--- config.mk ---
export PLATFORM = asap7
export DESIGN_NAME = gray_counter
export DESIGN_NICKNAME = d
export VERILOG_FILES = /design/src/rtl/gray_counter.sv
export SDC_FILE = /design/constraint.sdc
export NUM_CORES = 1
export LEC_CHECK = 0
export BUFFER_PORTS_ARGS = -buffer_cell BUFx2_ASAP7_75t_R
export CORE_MARGIN = 1
export CORE_UTILIZATION = 40
export CORNER = TC
export CTS_BUF_LIST = BUFx16f_ASAP7_75t_R
export CTS_CLUSTER_DIAMETER = 15
export DETAILED_ROUTE_END_ITERATION = 16
export GPL_TIMING_DRIVEN = 0
export PLACE_DENSITY = 0.66
export SYNTH_ARGS = -nofsm -noshare
export SYNTH_HDL_FRONTEND = slang
export SYNTH_SLANG_ARGS = --single-unit
--- constraint.sdc ---
# times in ps, capacitances in fF
create_clock -name clk -period 540 [get_ports clk]
set_input_delay 27 -clock clk [delete_from_list [all_inputs] [get_ports clk]]
set_output_delay 27 -clock clk [all_outputs]
set_load 2 [all_outputs]
--- src/rtl/gray_counter.sv ---
// gray_counter: registered binary/Gray up/down counter that wraps or saturates at the range limits.
// Latency: one clock from clr/load/en to the bin_q/gray_q/tc update.
// Backpressure: none; a control action is accepted every cycle.
module gray_counter #(
  parameter int               WIDTH     = 4,
  parameter bit               SATURATE  = 1'b0,
  parameter logic [WIDTH-1:0] RESET_VAL = '0
) (
  input  logic             clk,
  input  logic             rst_n,
  input  logic             clr,
  input  logic             load,
  input  logic [WIDTH-1:0] load_bin,
  input  logic             en,
  input  logic             up_dn,
  output logic [WIDTH-1:0] bin_q,
  output logic [WIDTH-1:0] gray_q,
  output logic             tc
);

  localparam logic [WIDTH-1:0] ONE        = WIDTH'(1);
  localparam logic [WIDTH-1:0] MAX_VAL    = '1;
  localparam logic [WIDTH-1:0] MIN_VAL    = '0;
  // Gray image of the reset value, so the invariant holds straight out of reset.
  localparam logic [WIDTH-1:0] RESET_GRAY = RESET_VAL ^ (RESET_VAL >> 1);

  logic [WIDTH-1:0] bin_d;
  logic [WIDTH-1:0] gray_d;
  logic             tc_d;
  logic             tc_q;
  logic             at_max;
  logic             at_min;

  assign at_max = (bin_q == MAX_VAL);
  assign at_min = (bin_q == MIN_VAL);

  // Next binary value and boundary flag: clr beats load beats a count step.
  always_comb begin
    bin_d = bin_q;
    tc_d  = 1'b0;
    if (clr) begin
      bin_d = RESET_VAL;
    end else if (load) begin
      bin_d = load_bin;
    end else if (en) begin
      if (up_dn) begin
        if (at_max) begin
          // A step attempted at the top flags tc in both modes; only the value differs.
          tc_d  = 1'b1;
          bin_d = SATURATE ? MAX_VAL : MIN_VAL;
        end else begin
          bin_d = bin_q + ONE;
        end
      end else begin
        if (at_min) begin
          tc_d  = 1'b1;
          bin_d = SATURATE ? MIN_VAL : MAX_VAL;
        end else begin
          bin_d = bin_q - ONE;
        end
      end
    end
  end

  // Gray is encoded from the next value so both outputs leave the same flops on the same edge.
  always_comb begin
    gray_d = bin_d ^ (bin_d >> 1);
  end

  // State registers; reset loads the configured start value immediately.
  always_ff @(posedge clk or negedge rst_n) begin
    if (!rst_n) begin
      bin_q  <= RESET_VAL;
      gray_q <= RESET_GRAY;
      tc_q   <= 1'b0;
    end else begin
      bin_q  <= bin_d;
      gray_q <= gray_d;
      tc_q   <= tc_d;
    end
  end

  assign tc = tc_q;

endmodule
--- asap7_excerpts/config.mk ---
# Some lines of asap7/config.mk
# A value set with ?= is a default, which the design's own settings replace.
export DONT_USE_CELLS          = *x1p*_ASAP7* *xp*_ASAP7*
export DONT_USE_CELLS          += SDF* ICG*
export IO_PLACER_H             ?= M4
export IO_PLACER_V             ?= M5
export PLACE_DENSITY ?= 0.60
export MIN_ROUTING_LAYER       ?= M2
export MIN_CLK_ROUTING_LAYER   ?= M4
export MAX_ROUTING_LAYER       ?= M7
--- asap7_excerpts/tech.lef ---
# Some lines of asap7/lef/asap7_tech_1x_201209.lef
LAYER M2
  TYPE ROUTING ;
  DIRECTION HORIZONTAL ;
  WIDTH 0.018 ;
  PITCH 0.045 0.036 ;
END M2
LAYER M3
  TYPE ROUTING ;
  DIRECTION VERTICAL ;
  PITCH 0.036 ;
  WIDTH 0.018 ;
END M3
LAYER M4
  TYPE ROUTING ;
  DIRECTION HORIZONTAL ;
  PITCH 0.048 ;
  WIDTH 0.024 ;
END M4
LAYER M5
  TYPE ROUTING ;
  DIRECTION VERTICAL ;
  PITCH 0.048 ;
  WIDTH 0.024 ;
END M5
LAYER M6
  TYPE ROUTING ;
  DIRECTION HORIZONTAL ;
  PITCH 0.064 ;
  WIDTH 0.032 ;
END M6
LAYER M7
  TYPE ROUTING ;
  DIRECTION VERTICAL ;
  PITCH 0.064 ;
  WIDTH 0.032 ;
  TYPE ROUTING ;
  DIRECTION VERTICAL ;
END M7
# Some lines of asap7/lef/asap7sc7p5t_28_R_1x_220121a.lef
SITE asap7sc7p5t
  CLASS CORE ;
  SIZE 0.054 BY 0.270 ;
END asap7sc7p5t
--- asap7_excerpts/setRC.tcl ---
# Some lines of asap7/setRC.tcl
# kohm/um and fF/um, for estimates until the routed wires are extracted.
set_layer_rc -layer M2 -resistance 4.62311E-02 -capacitance 1.84542E-01
set_layer_rc -layer M3 -resistance 3.63251E-02 -capacitance 1.53955E-01
set_layer_rc -layer M4 -resistance 2.03083E-02 -capacitance 1.89434E-01
set_layer_rc -layer M5 -resistance 1.93005E-02 -capacitance 1.71593E-01
set_layer_rc -layer M6 -resistance 1.18619E-02 -capacitance 1.76146E-01
set_layer_rc -layer M7 -resistance 1.25311E-02 -capacitance 1.47030E-01
set_wire_rc -signal -resistance 3.23151E-02 -capacitance 1.73323E-01
set_wire_rc -clock -resistance 5.13971E-02 -capacitance 1.44549E-01
--- asap7_excerpts/cells.lib ---
/* An excerpt, not the whole library; the values are those that the flow read. Cells: for some kinds
   of gate, the type with the most total area after synthesis (run 1). It also covers part of the
   worst setup path after layout (run 1). Some of that path's arcs have their delay table, with only
   the index points near the path's slews and loads. Of an arc's conditions, only those that set its
   delay on the path are kept. Further tables are examples, with their first few index points only.
   All files have the units and conditions of the first. Everything else is left out. */
/* asap7/lib/NLDM/asap7sc7p5t_INVBUF_RVT_TT_nldm_220122.lib.gz */
library (asap7sc7p5t_INVBUF_RVT_TT_nldm_211120) {
  delay_model : table_lookup;
  capacitive_load_unit (1,ff);
  leakage_power_unit : "1pW";
  time_unit : "1ps";
  voltage_unit : "1V";
  nom_temperature : 25;
  nom_voltage : 0.7;
  operating_conditions (PVT_0P7V_25C) {
    process : 1;
    temperature : 25;
    voltage : 0.7;
  }
  cell (INVx1_ASAP7_75t_R) {
    area : 0.04374;
    leakage_power () {
      value : 51.1588;
    }
    pin (Y) {
      direction : output;
      function : "!A";
    }
    pin (A) {
      direction : input;
      capacitance : 0.619928;
    }
  }
}
/* asap7/lib/NLDM/asap7sc7p5t_SEQ_RVT_TT_nldm_220123.lib */
library (asap7sc7p5t_SEQ_RVT_TT_nldm_220123) {
  lu_table_template (delay_template_7x7) {
    variable_1 : input_net_transition;
    variable_2 : total_output_net_capacitance;
  }
  power_lut_template (passive_power_template_7x1) {
    variable_1 : input_transition_time;
  }
  cell (DFFASRHQNx1_ASAP7_75t_R) {
    area : 0.37908;
    leakage_power () {
      value : 288.555;
    }
    pin (QN) {
      direction : output;
      function : "IQN";
      timing () {
        related_pin : "CLK";
        timing_sense : non_unate;
        timing_type : rising_edge;
        cell_rise (delay_template_7x7) {
          index_1 ("5, 10, 20");
          index_2 ("2.88, 5.76");
          values ( \
            "65.0016, 79.1087", \
            "66.7304, 80.8384", \
            "70.0939, 84.197" \
          );
        }
      }
    }
    pin (CLK) {
      direction : input;
      capacitance : 0.462899;
      internal_power () {
        when : "(!D * !RESETN * !SETN * !QN)";
        rise_power (passive_power_template_7x1) {
          index_1 ("5, 10, 20");
          values ( \
            "0.267014, 0.264108, 0.259228" \
          );
        }
      }
    }
    pin (D) {
      direction : input;
      capacitance : 0.561679;
    }
    pin (RESETN) {
      direction : input;
      capacitance : 0.73979;
    }
    pin (SETN) {
      direction : input;
      capacitance : 1.07945;
    }
    ff (IQN,IQNN) {
      clear : "!SETN";
      clocked_on : "CLK";
      next_state : "!D";
      preset : "!RESETN";
    }
  }
}
/* asap7/lib/NLDM/asap7sc7p5t_SIMPLE_RVT_TT_nldm_211120.lib.gz */
library (asap7sc7p5t_SIMPLE_RVT_TT_nldm_211120) {
  lu_table_template (delay_template_7x7_x1) {
    variable_1 : input_net_transition;
    variable_2 : total_output_net_capacitance;
  }
  cell (AND2x2_ASAP7_75t_R) {
    area : 0.08748;
    leakage_power () {
      value : 149.786;
    }
    pin (Y) {
      direction : output;
      function : "(A * B)";
    }
    pin (A) {
      direction : input;
      capacitance : 0.483326;
    }
    pin (B) {
      direction : input;
      capacitance : 0.526322;
    }
  }
  cell (AND3x1_ASAP7_75t_R) {
    area : 0.08748;
    pin (Y) {
      direction : output;
      function : "(A * B * C)";
      timing () {
        related_pin : "C";
        timing_sense : positive_unate;
        timing_type : combinational;
        cell_fall (delay_template_7x7_x1) {
          index_1 ("20, 40, 80");
          index_2 ("1.44, 2.88");
          values ( \
            "23.1757, 28.1149", \
            "28.7748, 33.8401", \
            "36.483, 41.5734" \
          );
        }
      }
    }
    pin (A) {
      direction : input;
      capacitance : 0.589755;
    }
    pin (B) {
      direction : input;
      capacitance : 0.553015;
    }
    pin (C) {
      direction : input;
      capacitance : 0.55229;
    }
  }
  cell (NAND3x1_ASAP7_75t_R) {
    area : 0.16038;
    pin (Y) {
      direction : output;
      function : "(!A) + (!B) + (!C)";
      timing () {
        related_pin : "A";
        timing_sense : negative_unate;
        timing_type : combinational;
        cell_rise (delay_template_7x7_x1) {
          index_1 ("5, 10, 20");
          index_2 ("1.44, 2.88, 5.76, 11.52");
          values ( \
            "12.912, 18.8652, 30.5001, 53.3119", \
            "14.5689, 20.5383, 32.164, 55.0743", \
            "18.0417, 23.9237, 35.6687, 58.6012" \
          );
        }
      }
    }
    pin (A) {
      direction : input;
      capacitance : 1.29358;
    }
    pin (B) {
      direction : input;
      capacitance : 1.26033;
    }
    pin (C) {
      direction : input;
      capacitance : 1.208;
    }
  }
  cell (NOR2x1_ASAP7_75t_R) {
    area : 0.08748;
    pin (Y) {
      direction : output;
      function : "(!A * !B)";
      timing () {
        related_pin : "B";
        timing_sense : negative_unate;
        timing_type : combinational;
        cell_fall (delay_template_7x7_x1) {
          index_1 ("40, 80, 160");
          index_2 ("0.72, 1.44");
          values ( \
            "15.2783, 19.5744", \
            "20.1884, 25.9605", \
            "26.9752, 34.8514" \
          );
        }
      }
    }
    pin (A) {
      direction : input;
      capacitance : 1.00136;
    }
    pin (B) {
      direction : input;
      capacitance : 1.01718;
    }
  }
  cell (OR4x1_ASAP7_75t_R) {
    area : 0.10206;
    pin (Y) {
      direction : output;
      function : "(A) + (B) + (C) + (D)";
      timing () {
        related_pin : "D";
        timing_sense : positive_unate;
        timing_type : combinational;
        cell_fall (delay_template_7x7_x1) {
          index_1 ("10, 20");
          index_2 ("0.72, 1.44");
          values ( \
            "37.6846, 41.7428", \
            "39.549, 43.6281" \
          );
        }
      }
    }
    pin (A) {
      direction : input;
      capacitance : 0.596175;
    }
    pin (B) {
      direction : input;
      capacitance : 0.551855;
    }
    pin (C) {
      direction : input;
      capacitance : 0.547777;
    }
    pin (D) {
      direction : input;
      capacitance : 0.567232;
    }
  }
  cell (XNOR2x1_ASAP7_75t_R) {
    area : 0.17496;
    leakage_power () {
      value : 232.348;
    }
    pin (Y) {
      direction : output;
      function : "(A * B) + (!A * !B)";
      timing () {
        related_pin : "A";
        timing_sense : positive_unate;
        timing_type : combinational;
        when : "B";
        cell_rise (delay_template_7x7_x1) {
          index_1 ("40, 80");
          index_2 ("0.72, 1.44");
          values ( \
            "28.7281, 30.9303", \
            "35.9448, 38.1069" \
          );
        }
      }
    }
    pin (A) {
      direction : input;
      capacitance : 1.51956;
    }
    pin (B) {
      direction : input;
      capacitance : 1.51635;
    }
  }
}
**The excerpt's cells in the synthesized netlist (run 1)**

Instances and area:

| cell | count | area of all instances (um^2) |
|---|---|---|
| DFFASRHQNx1 | 8 | 3.033 |
| XNOR2x1 | 3 | 0.525 |
| INVx1 | 11 | 0.481 |
| AND2x2 | 4 | 0.350 |
| OR4x1 | 2 | 0.204 |
| AND3x1 | 2 | 0.175 |
| NOR2x1 | 2 | 0.175 |
| NAND3x1 | 1 | 0.160 |
| types not in the excerpt (15) | 21 | 2.231 |
| total | 54 | 7.334 |

**Cell delays on the worst setup path of the routed design (run 1)**

With extracted wires. A load is pins plus wire; the timer also models wire resistance, so a delay can differ from the table's value at that load.

- Path type: register to register
- Clock arrival at the launching flip-flop: 33.9 ps

Arcs:

| cell | timing arc | transitions | wire delay to the input (ps) | input slew (ps) | fanout | load (fF) | arc delay (ps) |
|---|---|---|---|---|---|---|---|
| DFFASRHQNx1 | CLK->QN | rise->rise | 0.0 | 7.3 | 6 | 5.57 | 78.8 |
| NOR2x1 | B->Y | rise->fall | 0.4 | 63.3 | 2 | 1.25 | 21.9 |
| AND3x1 | C->Y | fall->fall | 0.1 | 22.9 | 2 | 1.66 | 24.7 |
| OR4x1 | D->Y | fall->fall | 0.2 | 15.0 | 1 | 1.37 | 42.2 |
| NAND3x1 | A->Y | fall->rise | 0.1 | 18.8 | 3 | 4.02 | 27.8 |
| XNOR2x1 | A->Y | rise->rise | 0.7 | 48.1 | 1 | 0.65 | 30.0 |

- Arrival time: 260.7 ps
- Data required time: 552.1 ps
- Slack: 291.4 ps

==> results of run 1 <==
[report_power, final]
part | switching (mW) | leakage (nW) | internal (mW) | total (mW)
Combinational | 0.00755 | 4.93 | 0.00762 | 0.0152
Sequential | 0.00140 | 1.30 | 0.0153 | 0.0167
Clock | 0.00915 | 1.53 | 0.0383 | 0.0474
Total | 0.0181 | 7.76 | 0.0611 | 0.0792
[what timing repair did]
item,in CTS,in global routing
endpoints found under the hold margin,8,0
hold buffers,1,0
setup endpoints to repair,0,0
[synth_stat cells]
| master | count |
|---|---|
| AND3x1 | 2 |
| INVx1 | 11 |
| TIEHIx1 | 1 |
| XOR2x1 | 1 |
| NAND3x1 | 1 |
| AND4x1 | 1 |
| OR3x1 | 1 |
| AND3x2 | 1 |
| OA21x2 | 2 |
| XOR2x2 | 1 |
| BUFx2 | 1 |
| AO21x1 | 2 |
| INVx2 | 1 |
| AO21x2 | 1 |
| XNOR2x2 | 1 |
| OR4x1 | 2 |
| AND4x2 | 3 |
| DFFASRHQNx1 | 8 |
| OAI21x1 | 3 |
| INVx4 | 1 |
| NOR2x1 | 2 |
| XNOR2x1 | 3 |
| AND2x2 | 4 |
[kinds of logic (layout without fill, tap and decap cells)]
family,after synthesis,after routing
xor gates and xnor gates,6,6
and+or+nand+nor,17,17
other,1,8
DFF,8,8
buffers and inverters,14,36
AOI/OAI and AO/OA,8,8
[placed cells by master, fill, tap and decap left out]
cell type    count
XNOR2x1          3
INVx2            1
OR4x1            2
INVx4            1
OR3x1            1
AND3x1           2
NAND3x1          1
AND4x1           1
XOR2x2           1
AO21x2           1
TIEHIx1          8
BUFx16f          3
BUFx2           20
AND4x2           3
OA21x2           2
AND3x2           1
AND2x2           4
INVx1           11
XOR2x1           1
AO21x1           2
XNOR2x2          1
DFFASRHQNx1      8
OAI21x1          3
NOR2x1           2
[worst max-delay path, delay by kind of cell, from the launching register on]
kind / cells / cell delay [ps]
AND/OR/NAND/NOR: 4 / 117
flip-flops: 1 / 79
XOR/XNOR: 1 / 30
[area by class of cell]
type / count / share of cell area [%]
tap: 30 / 8.05
timing repair buffer: 19 / 12.8
clock buffer: 3 / 8.86
multi-input combinational: 31 / 32.8
buffer: 1 / 0.671
sequential: 8 / 27.9
inverter: 13 / 5.77
tie: 8 / 3.22
[path summary, 6_finish.rpt]
kind | from | endpoint | slack, ps
setup / recovery | bin_q[0] | gray_q[2] | 291
setup reg to reg | bin_q[0] | gray_q[2] | 291
min in group clk | en | tc | 22
max in group asynchronous | rst_n | gray_q[0] | 521
hold reg to reg | bin_q[3] | tc | 97
hold / removal | rst_n | bin_q[3] | 8
[sequential cells by signal, summed over array words and instances, names as in the netlist]
name	flops
bin_q	4
gray_q	3
tc	1
[routing by layer]
layer  GRT usage [%]  vias to the layer above
M1                 -                      215
M2              8.30                      275
M3              8.35                       29
M4              2.06                       12
M5              3.27                        0
M6                 0                        0
M7                 0                        -
[metrics by stage]
step / std cells / instance area (um2) / util, % / worst slack (ps)
final: 113 / 10.9 / 63.7 / 291
after detailed placement: 109 / 9.83 / 57.6 / 288
after global placement: 109 / 9.83 / 57.6 / 287
after CTS: 113 / 10.9 / 63.7 / 292
after floorplan: 61 / 7.64 / - / 301
after global routing: 113 / 10.9 / 63.7 / 282
==> flow_summary.toml, run 1 <==
[worst_setup_path]
worstSetupStartpointType = "flop"
worst-endpoint-arrival_ps = 261
setup.worst_path.end_class = "flop"
setup.worst_path.class = "flop to flop"
r2r.worst_path.cells = 5
critical_path.slowest_cell = "DFFASRHQNx1"
cp_slowest_stage_delay_ps = 79
timing.critical_path.cells = "NOR2x1 > AND3x1 > OR4x1 > NAND3x1 > XNOR2x1"
path_max_fanout = 6
critical_path_required_ps = 552

[route]
detailedRoute.firstPassIterationCount = 2
final_routed_drc_violation_total = 0
routed-wl-m3_um = 66
antenna_viol_nets_final = 0
detail_route.wl_per_cell_um = 1.13
detail_route.wirelength.m2_um = 42
via_per_inst = 4.70
dr.max_layer_used = "M5"
detail_route.iter0.violations = 1
totalWireLength_um = 128
m4_length_um = 10
route.vias.total = 531

[final_layout]
final_net_count = 95
post_route_cells_drive_above_1_share_pct = 45.8
n_fill_cell = 91
regArea_um2 = 3.03
n_antenna_cell = 0
area_growth_syn_to_layout_pct = 48.1
multi_input_comb_area_um2 = 3.56

[synthesis]
synth_seq_cells = 8
synth_adder_area_share_pct = 0
synthesis.yosys.warnings = 1
synth_top_cell_by_area = "DFFASRHQNx1"
synth_largest_type_area_fraction_pct = 41.4
post_synth_main_area_contributors = "DFFASRHQNx1, XNOR2x1, INVx1"
syn_area_per_cell_um2 = 0.136
synthSimpleGateAreaFrac_pct = 23.3
yosys.cell_types.count = 23
netlist_instances = 54
netlist_area_um2 = 7.33
xor_xnor_share_of_the_synthesized_area_pct = 13.9
synth-compound-area-share_pct = 11.3
synth.yosys.seq_area_share_pct = 41.4
synth_comb_area_leader = "simple AND/OR/NAND/NOR gates"

[floorplanning]
placementRows = 15
chipHeight_um = 6.28
design.core.area_um2 = 17.1
io_pins = 19
die_width_um = 6.28
starting_density_of_the_core_pct = 43.0
fp.dieArea_um2 = 39.5

[sta]
clock.fmax_ghz = 4.02
tightestPinTransition_ps = 63.3
finClkSkew_ps = 0.977
setup_tns_ps = 0
finalHoldViolCount = 0
period_share_pct = 46.0
rsz0062_at_grt = "no"
slew_violations = 0
period_minus_slack_ps = 249
slew_headroom_pct = 80.2
setup-violations-final = 0
fin_hold_ws_ps = 7.61

[clocking]
cts-buffers-inserted = 3
tritoncts = "done"
worstSkewPairLatency_ps = 34
tritoncts_num_sinks = 8
clk_root_buffer_cell = "BUFx16f"
clkTransAtPathRegs_ps = 7
h-tree-depth = 1
clock_tree.buffer_depth = 2
cts_setup_buffers = 0
ctsResizeCount = 0

[pwr]
vdd_ir_drop_max_uv = 4600
p_leak_nw = 7.76
power_per_cell_area_mw_per_mm2 = 7290
post-layout-total-power_uw = 79.2

[worst_hold_path]
timing.hold.worst.class = "input port to async pin"

[global_routing]
global_route_wire_length_before_repair_um = 223
groute.usage.overall_pct = 4.44
first_global_vias = 546
globalRoute.totalOverflow = 0
grt_max_degree = 9

[run_status]
status = "finished clean"

[placement]
detailedPlacementHpwl_um = 107
port_buffers = 18
routabilityCongestion = 0.465

[flow_run]
cap_violations = 0
No activity file was read; power rests on OpenSTA's default activity.
==> run 2, diff against run 1 <==
--- a/config.mk
+++ b/config.mk
@@ -5,6 +5,7 @@
 export SDC_FILE = /design/constraint.sdc
 export NUM_CORES = 1
 export LEC_CHECK = 0
+export ABC_AREA = 1
 export BUFFER_PORTS_ARGS = -buffer_cell BUFx2_ASAP7_75t_R
 export CORE_MARGIN = 1
 export CORE_UTILIZATION = 40
==> constraint.sdc (replaced) <==
# times in ps, capacitances in fF
create_clock -name clk -period 260 [get_ports clk]
set_input_delay 13 -clock clk [delete_from_list [all_inputs] [get_ports clk]]
set_output_delay 13 -clock clk [all_outputs]
set_load 2 [all_outputs]
==> run 2 against run 1 <==
Global-route usage fell by 0.26 points. Maximum frequency rose by 0.17%. Clock skew barely moved. Core utilization rose by 0.38 points. Non-clock buffer count rose by 1. Wire length fell by 7.0%. Area after synthesis rose by 1.8%. Via count fell by 1.9%. Setup slack got worse by 280 ps. Final cell count rose by 3.5%. Critical path type unchanged. Critical endpoint is now gray_q[1]. Largest cell class unchanged.
==> flow_summary.toml, run 2 <==
[final_layout]
flip_flop_count_of_the_largest_register_all_copies_and_words_added = 4
multi_input_comb_area_um2 = 3.59
mostFrequentLayoutCells = "BUFx2, INVx1, DFFASRHQNx1, TIEHIx1"
regArea_um2 = 3.03
n_antenna_cell = 0
n_fill_cell = 91
final_net_count = 99
area_growth_syn_to_layout_pct = 48.2
registers.top_by_ff_count = "bin_q"
mostFrequentLayoutCell = "BUFx2"
final_area_um2 = 11.1
instances_no_fill = 117
post_route_cells_drive_above_1_share_pct = 41.4

[sta]
slew_headroom_pct = 75.0
rsz0062_at_grt = "no"
slew_violations = 0
fin_hold_ws_ps = 8.13
finalWorstSetupSlack_ps = 11.8
period_minus_slack_ps = 248
clock.fmax_ghz = 4.03
setup_tns_ps = 0
finClkSkew_ps = 0.994
finalHoldViolCount = 0
tightestPinTransition_ps = 80.0
setup-violations-final = 0
period_share_pct = 95.5

[clocking]
tritoncts = "done"
tritoncts_num_sinks = 8
clock_tree.buffer_depth = 2
h-tree-depth = 1
clk_root_buffer_cell = "BUFx16f"
clkTransAtPathRegs_ps = 7
cts-buffers-inserted = 3
ctsResizeCount = 0
cts_setup_buffers = 0
worstSkewPairLatency_ps = 34

[floorplanning]
placementRows = 15
starting_density_of_the_core_pct = 43.2
die_width_um = 6.32
fp.dieArea_um2 = 39.9
chipHeight_um = 6.32
design.core.area_um2 = 17.3
io_pins = 19

[route]
via_per_inst = 4.45
detail_route.wl_per_cell_um = 1.02
antenna_viol_nets_final = 0
detail_route.wirelength.m2_um = 42
dr.max_layer_used = "M5"
detail_route.iter0.violations = 13
routed-wl-m3_um = 57
totalWireLength_um = 119
final_routed_drc_violation_total = 0
route.vias.total = 521
m4_length_um = 11
detailedRoute.firstPassIterationCount = 2

[pwr]
cell_int_power_uw = 126
pwr-share-clk_pct = 59.5
vdd_ir_drop_max_uv = 5840
combPwrFrac_pct = 19.0
total_switching_power_uw = 37.8
power_per_cell_area_mw_per_mm2 = 14800
power.switching_fraction_pct = 23.0
p_leak_nw = 7.72
power.sequential.fraction_pct = 21.4

[synthesis]
yosys.cell_types.count = 21
post_synth_main_area_contributors = "DFFASRHQNx1, OAI21x1, INVx1"
netlist_area_um2 = 7.47
synthesis.yosys.warnings = 1
synth.top_cells.by_count = "INVx1, DFFASRHQNx1, OA21x2, OAI21x1, NAND2x1"
synth_seq_cells = 8
synth_top_cell_by_area = "DFFASRHQNx1"
yosys_most_used_dff = "DFFASRHQNx1"
synth_largest_type_area_fraction_pct = 40.6
syn_area_per_cell_um2 = 0.131
synth.yosys.seq_area_share_pct = 40.6
netlist_instances = 57
synth.most_common_cell = "INVx1"
synth-async-reset-ratio_pct = 100

[global_routing]
grt_max_degree = 9
first_global_vias = 523
groute.usage.overall_pct = 4.18
globalRoute.totalOverflow = 0
global_route_wire_length_before_repair_um = 207

[worst_setup_path]
worstSetupStartpointType = "flop"
setup.worst_path.end_class = "flop"
critical_path_required_ps = 273
critical_path.slowest_cell = "DFFASRHQNx1"
path_max_fanout = 5
timing.rr.start = "bin_q[0]"
cp_slowest_stage_delay_ps = 87
timing.critical_path.from = "bin_q[0]"
timing.critical_path.cells = "NOR2x1 > NAND2x1 > AOI21x1 > AND2x2 > OAI21x1 > XOR2x1"
setup.worst_path.class = "flop to flop"
worst-endpoint-arrival_ps = 262

[placement]
dp_worst_setup_slack_ps = 8.00
detailedPlacementHpwl_um = 104
port_buffers = 18
postPlaceCellArea_um2 = 9.96
dpl.cell_count = 112
routabilityCongestion = 0.474

[worst_hold_path]
timing.hold.worst.class = "input port to async pin"

[run_status]
status = "finished clean"

[flow_run]
cap_violations = 0
[run 2: changes by cell type in the layout (fill, tap and decap cells not counted), sizes merged, moves of 2 or more]
cell	before	now
AND3	3	1
AND4	4	0
AOI21	0	2
INV	13	15
NAND2	0	4
OA21	2	5
OAI21	3	5
OR4	2	0
XNOR2	4	2
[run 2: repair_timing]
item | CTS | global route
endpoints found under the hold margin | 8 | 0
hold buffers | 2 | 0
endpoints found under the setup margin | 0 | 0
[run 2: cell type report]
type	count	area share, %
buffer	1	0.659
clock buffer	3	8.70
inverter	15	6.59
multi-input combinational	32	32.4
sequential	8	27.4
tap	30	7.91
tie	8	3.16
timing repair buffer	20	13.2
[run 2: worst max-delay path: cells and delay by family (launching register included)]
kind / cells / cell delay, ps
and+or+nand+nor: 3 / 72
DFF: 1 / 87
xor gates and xnor gates: 1 / 27
AOI/OAI and AO/OA: 2 / 40
[run 2: power by group through the flow]
stage | Combinational (mW) | Sequential, mW | Clock [mW]
5_1_grt | 0.0331 | 0.0355 | 0.0998
3_5_place_dp | 0.0311 | 0.0356 | 0
2_1_floorplan | 0.0217 | 0.0352 | 0
6_report | 0.0313 | 0.0352 | 0.0977
4_1_cts | 0.0317 | 0.0352 | 0.0980
3_3_place_gp | 0.0309 | 0.0355 | 0
[run 2: worst paths after layout]
check	depth (start not counted)	endpoint	slack [ps]
max	6	gray_q[1]	12
min	3	gray_q[2]	8
max reg2reg	6	gray_q[1]	12
min reg2reg	2	tc	97
max in group asynchronous	3	gray_q[0]	239
min in group clk	2	bin_q[0]	12
[run 2: layer usage]
layer,GRT usage [%],vias up
M1,-,223
M2,7.79,261
M3,7.66,23
M4,2.58,14
M5,2.74,0
M6,0,0
M7,0,-
[run 2: kinds of logic (layout without fill, tap and decap cells)]
| family | count (synthesis) | after routing | synth area share [%] |
|---|---|---|---|
| buffers and inverters | 16 | 39 | 10.7 |
| DFF | 8 | 8 | 40.6 |
| xor gates and xnor gates | 5 | 5 | 11.3 |
| other | 1 | 8 | 0.586 |
| AOI/OAI and AO/OA | 15 | 15 | 21.7 |
| and+or+nand+nor | 12 | 12 | 15.0 |
[run 2: stage by stage]
step	power [mW]	utilization [%]
2_1_floorplan	0.0569	-
3_3_place_gp	0.0664	57.6
3_5_place_dp	0.0667	57.6
4_1_cts	0.165	64.1
5_1_grt	0.168	64.1
6_report	0.164	64.1
==> run 3, diff against run 2 <==
==> constraint.sdc (replaced) <==
# times in ps, capacitances in fF
create_clock -name clk -period 260 [get_ports clk]
set_input_delay 52 -clock clk [delete_from_list [all_inputs] [get_ports clk]]
set_output_delay 52 -clock clk [all_outputs]
set_load 2 [all_outputs]
==> run 3 against run 2 <==
Register-to-register slack is essentially flat. Wire length shrank 0.84%. Core utilization shrank 0.84 points. First-iteration DRC count grew 23%. Final cell count shrank 1.7%. Global-route usage is essentially flat. Cell area shrank 1.3%. Sequential share of layout area grew 0.37 points. Largest cell class unchanged. Highest routed layer unchanged.
==> flow_summary.toml, run 3 (synthesis results as in run 2) <==
[sta]
slew_headroom_pct = 75.0
period_share_pct = 95.5
setup-violations-final = 0
finClkSkew_ps = 0.980
finalHoldViolCount = 0
setup_tns_ps = 0
tightestPinTransition_ps = 80.0
slew_violations = 0
rsz0062_at_grt = "no"
clock.fmax_ghz = 4.03
period_minus_slack_ps = 248

[worst_setup_path]
worst-endpoint-arrival_ps = 262
setup.reg_to_reg.worst_slack_ps = 12
timing.rr.start = "bin_q[0]"
critical_path.n_buffers_inverters = 0
critical_path_required_ps = 273
setup.worst_path.class = "flop to flop"
cp_slowest_stage_delay_ps = 87
timing.critical_path.cells = "NOR2x1 > NAND2x1 > AOI21x1 > AND2x2 > OAI21x1 > XOR2x1"
worstSetupStartpointType = "flop"
worst_r2r_endpoint = "gray_q[1]"
crit_family = "flip-flops"
path_max_fanout = 5
r2r.worst_path.cells = 6
setup.worst_path.end_class = "flop"
timing.critical_path.from = "bin_q[0]"
critical_path.slowest_cell = "DFFASRHQNx1"

[global_routing]
globalRoute.totalOverflow = 0
first_global_vias = 517
global_route_wire_length_before_repair_um = 205
groute.usage.overall_pct = 4.14
grt_max_degree = 9

[clocking]
clock_tree.buffer_depth = 2
tritoncts_num_sinks = 8
clk_root_buffer_cell = "BUFx16f"
cts-buffers-inserted = 3
h-tree-depth = 1
cts.hold.buffers_added = 0
ctsResizeCount = 0
worstSkewPairLatency_ps = 34
cts_setup_buffers = 0
clkTransAtPathRegs_ps = 7
tritoncts = "done"

[pwr]
p_leak_nw = 7.58
vdd_ir_drop_max_uv = 5170
power_per_cell_area_mw_per_mm2 = 15000

[final_layout]
flip_flop_count_of_the_largest_register_all_copies_and_words_added = 4
area_growth_syn_to_layout_pct = 46.3
instances_no_fill = 115
n_antenna_cell = 0
post_route_cells_drive_above_1_share_pct = 40.0
registers.top_by_ff_count = "bin_q"
mostFrequentLayoutCells = "BUFx2, INVx1, DFFASRHQNx1, TIEHIx1"
final_net_count = 97
final_core_util_pct = 63.2
mostFrequentLayoutCell = "BUFx2"

[floorplanning]
io_pins = 19
design.core.area_um2 = 17.3
placementRows = 15
die_width_um = 6.32
chipHeight_um = 6.32
fp.dieArea_um2 = 39.9
starting_density_of_the_core_pct = 43.2

[placement]
detailedPlacementHpwl_um = 104
dpl.cell_count = 112
port_buffers = 18
routabilityCongestion = 0.474

[worst_hold_path]
timing.hold.worst.class = "input port to async pin"

[route]
detail_route.iter0.violations = 16
route.vias.total = 521
final_routed_drc_violation_total = 0
detail_route.wl_per_cell_um = 1.03
via_per_inst = 4.53
totalWireLength_um = 118
antenna_viol_nets_final = 0
detailedRoute.firstPassIterationCount = 2

[run_status]
status = "finished clean"

[flow_run]
cap_violations = 0
==> run 3: cell types whose count changed in the layout (fill, tap and decap cells not counted) <==
| cell | delta |
|---|---|
| BUFx2 | -2 |
==> run 3: metal layers <==
metal	share of wire (%)	global-route usage [%]	routed length (um)
M2	35	7.79	41
M4	11	2.58	13
M6	0	0	0
M7	0	0	0
M3	47	7.51	56
M5	5.9	2.74	7
==> run 3: layout make-up <==
type / count / area, um2
plain buffers: 1 / 0.0729
clock buffers: 3 / 0.962
fillers: 92 / 6.36
inverters: 15 / 0.729
multi-input cells: 32 / 3.59
flip-flops and latches: 8 / 3.03
well taps: 30 / 0.875
tie cells: 8 / 0.350
repair buffers: 18 / 1.31
==> run 3: metrics by stage <==
| step | hold WS [ps] | power (mW) | instance area (um2) | worst slack [ps] |
|---|---|---|---|---|
| after floorplan | 30.8 | 0.0569 | 7.77 | 20.8 |
| after global placement | 51.5 | 0.0664 | 9.96 | 9.21 |
| after detailed placement | 51.8 | 0.0667 | 9.96 | 8.00 |
| after CTS | 16.6 | 0.164 | 10.9 | 10.4 |
| after global routing | 17.4 | 0.168 | 10.9 | 1.05 |
| final | 15.9 | 0.163 | 10.9 | 11.8 |
==> run 3: worst max-delay path by stage <==
stage | endpoint | cells past startpoint | slack (ps)
5_1_grt | gray_q[2] | 6 | 1
4_1_cts | gray_q[1] | 6 | 10
3_3_place_gp | gray_q[1] | 6 | 9
3_5_place_dp | gray_q[1] | 6 | 8
2_1_floorplan | gray_q[0] | 6 | 21
6_report | gray_q[1] | 6 | 12
==> run 3: worst register-to-register path, stage delays in order, from the launching register on <==
cell	delay (ps)
DFFASRHQNx1	87
NOR2x1	30
NAND2x1	20
AOI21x1	16
AND2x2	24
OAI21x1	25
XOR2x1	27
==> run 3: report_power, final <==
part / total [mW] / internal (mW) / switching [mW]
Clock: 0.0975 / 0.0794 / 0.0181
Combinational: 0.0307 / 0.0147 / 0.0160
Sequential: 0.0352 / 0.0318 / 0.00341
